**src/rtl/serial_adder.sv**
```systemverilog
// ------------------------------------------------------------------
// serial_adder : multi-cycle DIGIT-per-cycle ripple adder/subtractor
// Revision     : 1.0
// ------------------------------------------------------------------
`default_nettype none

module serial_adder #(
  parameter int WIDTH = 16,
  parameter int DIGIT = 1
) (
  input  logic             clk,
  input  logic             reset,
  input  logic             in_valid,
  output logic             in_ready,
  input  logic [WIDTH-1:0] a,
  input  logic [WIDTH-1:0] b,
  input  logic             cin,
  input  logic             sub,
  output logic             out_valid,
  input  logic             out_ready,
  output logic [WIDTH-1:0] sum,
  output logic             cout,
  output logic             overflow,
  output logic             zero
);

  localparam int STEPS = WIDTH / DIGIT;
  localparam int CW    = (STEPS > 1) ? $clog2(STEPS) : 1;

  typedef enum logic [1:0] {
    IDLE = 2'd0,
    RUN  = 2'd1,
    DONE = 2'd2
  } state_t;

  state_t           state_q, state_d;
  logic [WIDTH-1:0] a_q, a_d, b_q, b_d;
  logic [WIDTH-1:0] psum_q, psum_d;
  logic [WIDTH-1:0] sum_q, sum_d;
  logic [CW-1:0]    count_q, count_d;
  logic             carry_q, carry_d;
  logic             cout_q, cout_d;
  logic             ovf_q, ovf_d;
  logic             zero_q, zero_d;

  logic [DIGIT-1:0] slice_sum;
  logic             slice_carry;
  logic             msb_carry_in;
  logic [WIDTH-1:0] psum_next;

  always_comb begin
    slice_sum    = '0;
    slice_carry  = carry_q;
    msb_carry_in = carry_q;
    // Ripple through the slice; keep the carry into its top bit for overflow.
    for (int i = 0; i < DIGIT; i++) begin
      msb_carry_in = slice_carry;
      slice_sum[i] = a_q[i] ^ b_q[i] ^ slice_carry;
      slice_carry  = (a_q[i] & b_q[i]) | (slice_carry & (a_q[i] ^ b_q[i]));
    end
    psum_next = psum_q >> DIGIT;
    psum_next[WIDTH-1 -: DIGIT] = slice_sum;
  end

  always_comb begin
    state_d = state_q;
    a_d     = a_q;
    b_d     = b_q;
    psum_d  = psum_q;
    sum_d   = sum_q;
    count_d = count_q;
    carry_d = carry_q;
    cout_d  = cout_q;
    ovf_d   = ovf_q;
    zero_d  = zero_q;
    case (state_q)
      IDLE: begin
        if (in_valid) begin
          a_d     = a;
          b_d     = sub ? ~b : b;
          carry_d = sub ? 1'b1 : cin;
          count_d = '0;
          state_d = RUN;
        end
      end
      RUN: begin
        psum_d  = psum_next;
        a_d     = a_q >> DIGIT;
        b_d     = b_q >> DIGIT;
        carry_d = slice_carry;
        if (count_q == CW'(STEPS - 1)) begin
          sum_d   = psum_next;
          cout_d  = slice_carry;
          ovf_d   = slice_carry ^ msb_carry_in;
          zero_d  = (psum_next == '0);
          state_d = DONE;
        end else begin
          count_d = count_q + CW'(1);
        end
      end
      DONE: begin
        if (out_ready) state_d = IDLE;
      end
      default: state_d = IDLE;
    endcase
  end

  always_ff @(posedge clk or posedge reset) begin
    if (reset) begin
      state_q <= IDLE;
      a_q     <= '0;
      b_q     <= '0;
      psum_q  <= '0;
      sum_q   <= '0;
      count_q <= '0;
      carry_q <= 1'b0;
      cout_q  <= 1'b0;
      ovf_q   <= 1'b0;
      zero_q  <= 1'b0;
    end else begin
      state_q <= state_d;
      a_q     <= a_d;
      b_q     <= b_d;
      psum_q  <= psum_d;
      sum_q   <= sum_d;
      count_q <= count_d;
      carry_q <= carry_d;
      cout_q  <= cout_d;
      ovf_q   <= ovf_d;
      zero_q  <= zero_d;
    end
  end

  assign in_ready  = (state_q == IDLE);
  assign out_valid = (state_q == DONE);
  assign sum       = sum_q;
  assign cout      = cout_q;
  assign overflow  = ovf_q;
  assign zero      = zero_q;

endmodule

`default_nettype wire
```
**config.mk**
```make
export PLATFORM = ihp-sg13g2
export DESIGN_NAME = serial_adder
export DESIGN_NICKNAME = d
export VERILOG_FILES = /design/src/rtl/serial_adder.sv
export SDC_FILE = /design/constraint.sdc
export NUM_CORES = 1
export LEC_CHECK = 0
export BUFFER_PORTS_ARGS = -buffer_cell sg13g2_buf_4
export CAP_MARGIN = 20
export CORE_MARGIN = 20
export CORE_UTILIZATION = 45
export CTS_BUF_LIST = sg13g2_buf_2
export DETAILED_ROUTE_END_ITERATION = 16
export PLACE_DENSITY = 0.67
export SLEW_MARGIN = 20
export SYNTH_ARGS = -nofsm -noshare
export SYNTH_HDL_FRONTEND = slang
export SYNTH_SLANG_ARGS = --single-unit
export TNS_END_PERCENT = 30
```
**constraint.sdc**
```tcl
create_clock -name clk -period 2.3 [get_ports clk]
set_clock_uncertainty 0.2 [all_clocks]
set_input_delay 0.115 -clock clk [delete_from_list [all_inputs] [get_ports clk]]
set_output_delay 0.115 -clock clk [all_outputs]
set_load 0.005 [all_outputs]
```
==> impl_metrics.yaml, run 1 <==
timing:
  timing.final.crit_share_pct: 77.1
  final-setup-viol-count: 0
  relSlewSlack_pct: 84.2
  grt_setup_unrepaired: "no"
  tightestPinTransition_ns: 0.395
  setup_tns_ns: 0
  fanout_violations: 1
  whs_ns: 0.0875
  min_period_ns: 1.77
  final_hold_viol_count: 0
  max_freq_ghz: 0.564
  slew_violations: 0
floorplan:
  io_pins: 59
  die_w_um: 157
  die_h_um: 157
  dieArea_sq_mm: 0.0246
  core_sq_mm: 0.0132
  tap_cells: 0
  rows: 30
  start_util_pct: 46.5
clock_network:
  clk_pin_slew_worst_paths_ns: 0.06
  h-tree-depth: 4
  cts_tree: "done"
  cts_buffers: 17
  root_buffer: "buf_2"
  clkSinkCount: 73
  cts_resized: 0
  clock_latency_ns: 0.31
  clock_path_buffers: 2
  cts_setup_buffers: 0
status:
  status: "finished with violations"
  violations: "fanout limit"
critical_path:
  slowest_delay_ns: 0.41
  cp-end-kind: "flop"
  worstPathArrival_ns: 1.75
  path_max_fanout: 8
  crit_chain: "buf_1 -> nor2b_1 -> buf_1 -> a22oi_1 -> dlygate4sd3_1 -> o21ai_1"
  crit_top_cell: "buf_1"
  critPathLaunchType: "flop"
  cp_slowest_cell: "dlygate4sd3_1"
  worstSetupPathType: "flop to flop"
  cp.required_ns: 2.28
place:
  place.gp.congestion: 0.501
  dpl.hpwl_um: 7560
  io_buffers: 58
cells_and_area:
  diodes: 0
  area_growth_pct: 29.1
  drive_above_1_share_pct: 18.3
  fin_util_pct: 60.1
  n_fill_cell: 660
  finalNetCount: 449
  mostFrequentLayoutCells: "73 x dfrbpq_1, 59 x mux2_1, 58 x buf_4"
  final_common_cell: "dfrbpq_1"
detailed_routing:
  vias_per_cell: 5.88
  wl_um: 10200
  avgRoutedWirePerCell_um: 24.5
  first_pass_iters: 4
  drc_errors: 0
  vias: 2447
  drt_iter0_markers: 143
  drtAntennaViolNets: 0
power_and_ir_drop:
  total_power_w: 0.00426
  leakage_nw: 391
  powerDensity_mw_per_mm2: 538
  ir_drop_uv: 4690
global_routing:
  grt_overflow_total: 0
  grt_pass1_wl_um: 16500
  grt.total_usage_pct: 5.91
  grt_max_degree: 17
  antenna_found_initial: 0
  grt_pass1_vias: 2686
synth:
  synth_seq_cells: 73
  synth_area_sq_mm: 0.00613
  synth_cells: 277
  yosysSeqAreaShare_pct: 58.4
  syn_nets: 315
  yosysUniqueCellTypes: 26
  yosys_warnings: 1
  postSynthAreaPerCell_sq_um: 22.1
  ys.flop_type: "dfrbpq_1"
min_path:
  worst_hold_path_type: "input port to flop"
run:
  cap_violations: 0
==> cells in the mapped netlist (all sizes together), types with 3 or more instances <==
cell / count / area share [%]
inv: 9 / 0.80
nor2b: 3 / 0.44
a22oi: 35 / 6.2
nand2: 11 / 1.3
xor2: 17 / 4.0
nor4: 4 / 0.71
o21ai: 27 / 4.0
dfrbpq: 73 / 58
mux2: 59 / 17
buf: 19 / 3.1
a21o: 4 / 0.83
nor2: 3 / 0.36
==> per-stage QoR <==
stage          cells  worst slack [ns]  instance area, sq um
2_1_floorplan    277             0.506                  6130
3_3_place_gp     349             0.743                  7020
3_5_place_dp     349             0.704                  7020
4_1_cts          416             0.570                  7910
5_1_grt          416             0.444                  7910
6_report         416             0.527                  7910
==> critical path: cells and delay by family (launching register included) <==
family	cells	cell delay, ns
AO/OA/AOI/OAI	2	0.19
AND/OR/NAND/NOR	1	0.19
buffers and inverters	3	0.81
flip-flops	1	0.25
==> kinds of logic after synthesis <==
kind of cell              count (synthesis)  share of synthesized area [%]
DFF                                      73                           58.4
AOI/OAI and AO/OA                        68                           11.4
muxes                                    59                           17.5
and+or+nand+nor                          31                           4.59
buffers and inverters                    28                           3.91
xor gates and xnor gates                 18                           4.26
==> path summary, 6_finish.rpt <==
kind | start | end | slack [ns] | cells after the start
max | state_q[1] | b_q[8] | 0.53 | 6
min | sub | b_q[15] | 0.09 | 5
max reg2reg | state_q[1] | b_q[8] | 0.53 | 6
min reg2reg | zero | zero | 0.10 | 2
max in group asynchronous | reset | a_q[3] | 1.06 | 5
min in group asynchronous | reset | sum[2] | 0.33 | 3
==> report_power, final <==
group,internal [W],switching (W)
clock network,0.000152,0.000258
logic,0.000716,0.000413
registers,0.00246,0.000261
==> sequential cells by signal, summed over array words and instances (netlist names) <==
signal and count:
a_q 16, b_q 16, sum 16, psum_q 15, count_q 4, state_q 2
carry_q 1, cout 1, overflow 1, zero 1
==> layout make-up <==
type	count	area (sq um)	share of cell area [%]
timing repair buffer	134	1780	22.5
inverter	9	49.0	0.619
multi-input combinational	176	2310	29.2
clock inverter	7	38.1	0.481
clock buffer	17	154	1.95
sequential	73	3580	45.2
==> repair_timing <==
action | in CTS | in global routing
hold buffers | 43 | 0
endpoints found under the hold margin | 40 | 0
endpoints found under the setup margin | 0 | 0
==> layer usage <==
| metal | up-vias | track usage, % | routed length (um) |
|---|---|---|---|
| Metal3 | 38 | 9.60 | 4520 |
| Metal5 | - | 0 | 0 |
| Metal2 | 1071 | 14.6 | 5470 |
| Metal4 | 0 | 0 | 186 |
| Metal1 | 1338 | - | - |
Note: power is estimated with default switching activity, not from simulation.
==> run 2: changes to the inputs <==
PLACE_DENSITY = 0.7   (was 0.67)
clock period = 1.55 ns   (was 2.3 ns; I/O delays follow)
==> run 2 against run 1 <==
  * The run still ends with fanout limit unresolved
  * Non-clock buffer count rose by 3
  * Via count is 1.3% higher
  * Setup slack lost 0.49 ns
  * Core utilization grew 0.19 points
  * Register-to-register slack lost 0.38 ns
  * Critical path depth up 1
  * Sequential share of layout area is 0.14 points lower
  * Flip-flop and latch count stayed put
  * Clock power is 55% higher
  * Final area is 0.32% higher
  * Critical path type is now input port to flop
  * Largest cell class unchanged
==> impl_metrics.yaml, run 2 (synthesis gave the netlist of run 1 again) <==
clock_network:
  h-tree-depth: 4
  root_buffer: "buf_2"
  clock_latency_ns: 0.33
  cts_tree: "done"
  clkSinkCount: 73
  cts_buffers: 17
  clk_pin_slew_worst_paths_ns: 0.06
  clock_path_buffers: 2
power_and_ir_drop:
  p_seq_share_pct: 63.5
  p_sw_w: 0.00142
  combinationalPowerShare_pct: 26.4
  leakage_nw: 389
  powerDensity_mw_per_mm2: 800
  p_int_w: 0.00493
  ir_drop_uv: 8410
  switching_share_pct: 22.3
  clkPwrFrac_pct: 10.0
min_path:
  worst_hold_path_type: "input port to flop"
  hold_depth: 5
  whs_endpoint: "b_q[15]"
  worstHoldStart: "sub"
detailed_routing:
  drtAntennaViolNets: 0
  drt_iter0_markers: 120
  first_pass_iters: 6
  vias_per_cell: 5.91
  avgRoutedWirePerCell_um: 25.3
  vias: 2478
  wl_um: 10600
  drc_errors: 0
global_routing:
  grt_pass1_wl_um: 16900
  grt.total_usage_pct: 6.14
  grt_pass1_vias: 2726
  grt_max_degree: 17
  grt_overflow_total: 0
  antenna_found_initial: 0
cells_and_area:
  area_growth_pct: 29.5
  final_common_cell: "dfrbpq_1"
  mostFrequentLayoutCells: "73 x dfrbpq_1, 59 x mux2_1, 58 x buf_4"
  n_fill_cell: 644
  finalNetCount: 452
  diodes: 0
  drive_above_1_share_pct: 19.3
critical_path:
  worstPathArrival_ns: 1.53
  critPathLaunchType: "input port"
  path_max_fanout: 1
  worstSetupPathType: "input port to flop"
  cp-end-kind: "flop"
  cp.required_ns: 1.56
  timing.reg2reg.setup_slack_ns: 0.15
  worst-r2r-cell-count: 6
  r2r_end: "b_q[4]"
  r2r-start: "state_q[0]"
floorplan:
  die_h_um: 157
  dieArea_sq_mm: 0.0246
  die_w_um: 157
  core_sq_mm: 0.0132
  io_pins: 59
  start_util_pct: 46.5
  rows: 30
  tap_cells: 0
timing:
  fin_ws_ns: 0.0343
  grt_setup_unrepaired: "no"
  timing.final.crit_share_pct: 97.8
  tightestPinTransition_ns: 0.326
  final_hold_viol_count: 0
  min_period_ns: 1.52
  max_freq_ghz: 0.660
  fanout_violations: 1
  final-setup-viol-count: 0
  relSlewSlack_pct: 87.0
  setup_tns_ns: 0
  slew_violations: 0
status:
  violations: "fanout limit"
  status: "finished with violations"
place:
  preCtsSetupSlack_ns: 0.178
  io_buffers: 58
  dpl.hpwl_um: 7670
  place.gp.congestion: 0.513
run:
  cap_violations: 0
-- run 2: cell types whose count changed in the layout (fill, tap and decap cells not counted) --
cell / previous run / this run
inv_1: 16 / 15
buf_1: 33 / 37
buf_2: 17 / 18
dlygate4sd3_1: 43 / 39
nor2b_1: 3 / 2
buf_8: 0 / 2
inv_2: 0 / 1
nor2b_2: 0 / 1
-- run 2: final cells by class --
cell class | count | area, sq um | area share, %
Sequential cell | 73 | 3580 | 45.0
Multi-Input combinational cell | 176 | 2320 | 29.2
Timing Repair Buffer | 137 | 1800 | 22.7
Clock buffer | 17 | 154 | 1.94
Inverter | 9 | 50.8 | 0.640
Clock inverter | 7 | 38.1 | 0.480
-- run 2: how the worst max path moves through the flow --
stage / from / to / slack [ns]
final: b[8] / b_q[8] / 0.03
after global routing: b[8] / b_q[8] / 0.02
after detailed placement: state_q[0] / psum_q[13] / 0.18
after floorplan: count_q[1] / sum[1] / 0.38
after global placement: count_q[0] / sum[2] / 0.20
after CTS: state_q[1] / b_q[8] / 0.07
-- run 2: per-layer routing --
layer   GRT usage, %  wire length (um)  up-vias  part of all wire, %
Metal5             0                 0        -                    0
Metal2          14.9              5560     1113                   52
Metal4             0                85        0                 0.80
Metal1             -                 -     1342                    -
Metal3          10.2              4950       23                   47
-- run 2: power groups by stage --
| stage | logic (W) | clock network, W | registers [W] |
|---|---|---|---|
| floorplan | 0.00117 | 0 | 0.00396 |
| global placement | 0.00158 | 0 | 0.00407 |
| detailed placement | 0.00162 | 0 | 0.00408 |
| CTS | 0.00169 | 0.000650 | 0.00404 |
| global route | 0.00185 | 0.000722 | 0.00411 |
| finish | 0.00168 | 0.000636 | 0.00403 |
-- run 2: worst max-delay path: stages --
cell and delay (ns):
dlygate4sd3_1 0.35, buf_4 0.09, xor2_1 0.10, dlygate4sd3_1 0.39, a22oi_1 0.05, dlygate4sd3_1 0.40
o21ai_1 0.07
-- run 2: metrics by stage --
step	power (W)	hold slack, ns	instance area (sq um)	util (%)	instances
CTS	0.00638	0.0212	7940	60.2	419
global route	0.00668	0.0397	7940	60.3	419
floorplan	0.00512	-0.0409	6130	-	277
detailed placement	0.00570	0.0322	7110	54.0	356
global placement	0.00565	0.0341	7110	54.0	356
finish	0.00635	0.0327	7940	60.3	419
-- run 2: repair_timing --
item / in CTS / in global routing
resized for setup: 0 / 1
endpoints found under the setup margin: 0 / 1
hold buffers: 39 / 0
setup buffers: 0 / 0
endpoints found under the hold margin: 44 / 0
==> run 3: changes to the inputs <==
RECOVER_POWER = 100   (was default)
==> run 3 against run 2 <==
  * The flow still finishes with violations (fanout limit)
  * Register-to-register slack is essentially flat
  * Via count fell by 0.28%
  * Global-route usage stayed put
  * Sequential power is essentially flat
  * Setup slack got worse by 0.0033 ns
  * Largest cell class unchanged
  * Highest routed layer unchanged
==> impl_metrics.yaml, run 3 (synthesis gave the netlist of run 1 again) <==
global_routing:
  gr-usage-metal2_pct: 14.9
  grt_use_metal3_pct: 10.2
  grt_overflow_total: 0
  grtUsagemetal4_pct: 0
  grt_pass1_wl_um: 16900
  grt.total_usage_pct: 6.14
  busiest_layer: "Metal2"
  antenna_found_initial: 0
  grt_pass1_vias: 2726
  grt_max_degree: 17
cells_and_area:
  multiInputGateArea_sq_mm: 0.00232
  stdcell_area_sq_mm: 0.00791
  final_cells: 419
  drive_above_1_share_pct: 13.6
  finalNetCount: 452
  diodes: 0
  n_fill_cell: 647
  mostFrequentLayoutCells: "73 x dfrbpq_1, 59 x mux2_1, 39 x dlygate4sd3_1, 39 x buf_1, 37 x buf_4"
  seqCellArea_sq_mm: 0.00358
  final_common_cell: "dfrbpq_1"
  area_growth_pct: 29.0
place:
  dpl.hpwl_um: 7670
  io_buffers: 58
  place.gp.congestion: 0.513
  preCtsSetupSlack_ns: 0.178
  placement.cell_area_sq_mm: 0.00711
  placed_cells: 356
critical_path:
  worstPathArrival_ns: 1.53
  r2r-start: "count_q[0]"
  path_max_fanout: 1
  worstSetupPathType: "input port to flop"
  cp-end-kind: "flop"
  worst-r2r-cell-count: 4
  critPathLaunchType: "input port"
  cp.required_ns: 1.56
  r2r_end: "sum[2]"
  timing.reg2reg.setup_slack_ns: 0.14
status:
  violations: "fanout limit"
  status: "finished with violations"
min_path:
  hold_depth: 5
  whs_endpoint: "b_q[15]"
  worst_hold_path_type: "input port to flop"
  worstHoldStart: "sub"
floorplan:
  core_sq_mm: 0.0132
  die_w_um: 157
  io_pins: 59
  start_util_pct: 46.5
  tap_cells: 0
  dieArea_sq_mm: 0.0246
  rows: 30
  die_h_um: 157
timing:
  final-setup-viol-count: 0
  slew_violations: 0
  min_period_ns: 1.52
  max_freq_ghz: 0.658
  tightestPinTransition_ns: 0.296
  timing.final.crit_share_pct: 98.0
  grt_setup_unrepaired: "no"
  final_hold_viol_count: 0
  fin_ws_ns: 0.0309
  fanout_violations: 1
  whs_ns: 0.0408
  relSlewSlack_pct: 88.2
  setup_tns_ns: 0
clock_network:
  cts_setup_buffers: 0
  cts_buffers: 17
  clock_latency_ns: 0.33
  clk_pin_slew_worst_paths_ns: 0.06
  root_buffer: "buf_2"
  clkSinkCount: 73
  clock_path_buffers: 2
  cts_tree: "done"
  h-tree-depth: 4
detailed_routing:
  drc_errors: 0
  drt_iter0_markers: 106
  vias: 2471
  avgRoutedWirePerCell_um: 25.3
  wl_um: 10600
  vias_per_cell: 5.90
  first_pass_iters: 4
  drtAntennaViolNets: 0
power_and_ir_drop:
  ir_drop_uv: 8450
  powerDensity_mw_per_mm2: 796
  leakage_nw: 386
run:
  cap_violations: 0
[run 3: changes by cell type in the layout (fill, tap and decap cells not counted)]
cell,change
buf_4,-21
dlygate4sd2_1,+20
buf_1,+2
buf_8,-2
dlygate4sd1_1,+1
inv_1,+1
inv_2,-1
[run 3: critical path, stage by stage]
cell	delay (ns)
dlygate4sd3_1	0.35
buf_4	0.09
xor2_1	0.10
dlygate4sd3_1	0.39
a22oi_1	0.05
dlygate4sd3_1	0.40
o21ai_1	0.07
[run 3: metrics by stage]
| stage | utilization, % | power, W |
|---|---|---|
| final | 60.0 | 0.00629 |
| after global routing | 60.0 | 0.00662 |
| after CTS | 60.2 | 0.00638 |
| after detailed placement | 54.0 | 0.00570 |
| after global placement | 54.0 | 0.00565 |
| after floorplan | - | 0.00512 |
[run 3: repair_timing]
| item | in CTS | in global routing |
|---|---|---|
| hold buffers | 39 | 0 |
| gates resized for setup | 0 | 1 |
| setup endpoints to repair | 0 | 1 |
| hold endpoints to repair | 44 | 0 |
[run 3: how the worst max path moves through the flow]
stage	start	to	slack (ns)
finish	b[8]	b_q[8]	0.03
global route	b[8]	b_q[8]	0.02
CTS	state_q[1]	b_q[8]	0.07
detailed placement	state_q[0]	psum_q[13]	0.18
global placement	count_q[0]	sum[2]	0.20
floorplan	count_q[1]	sum[1]	0.38
[run 3: routing by layer]
layer / vias to the layer above / wire length (um)
Metal4: 0 / 113
Metal1: 1339 / -
Metal5: - / 0
Metal3: 26 / 4920
Metal2: 1106 / 5550
[run 3: power by group]
group | switching (W) | total [W] | internal, W
logic | 0.000623 | 0.00164 | 0.00102
registers | 0.000367 | 0.00402 | 0.00365
clock network | 0.000409 | 0.000636 | 0.000227
total | 0.00140 | 0.00629 | 0.00490
[run 3: layout make-up]
type / count / share of cell area, %
Clock inverter: 7 / 0.482
Inverter: 9 / 0.620
Timing Repair Buffer: 137 / 22.4
Clock buffer: 17 / 1.95
Sequential cell: 73 / 45.2
Multi-Input combinational cell: 176 / 29.3
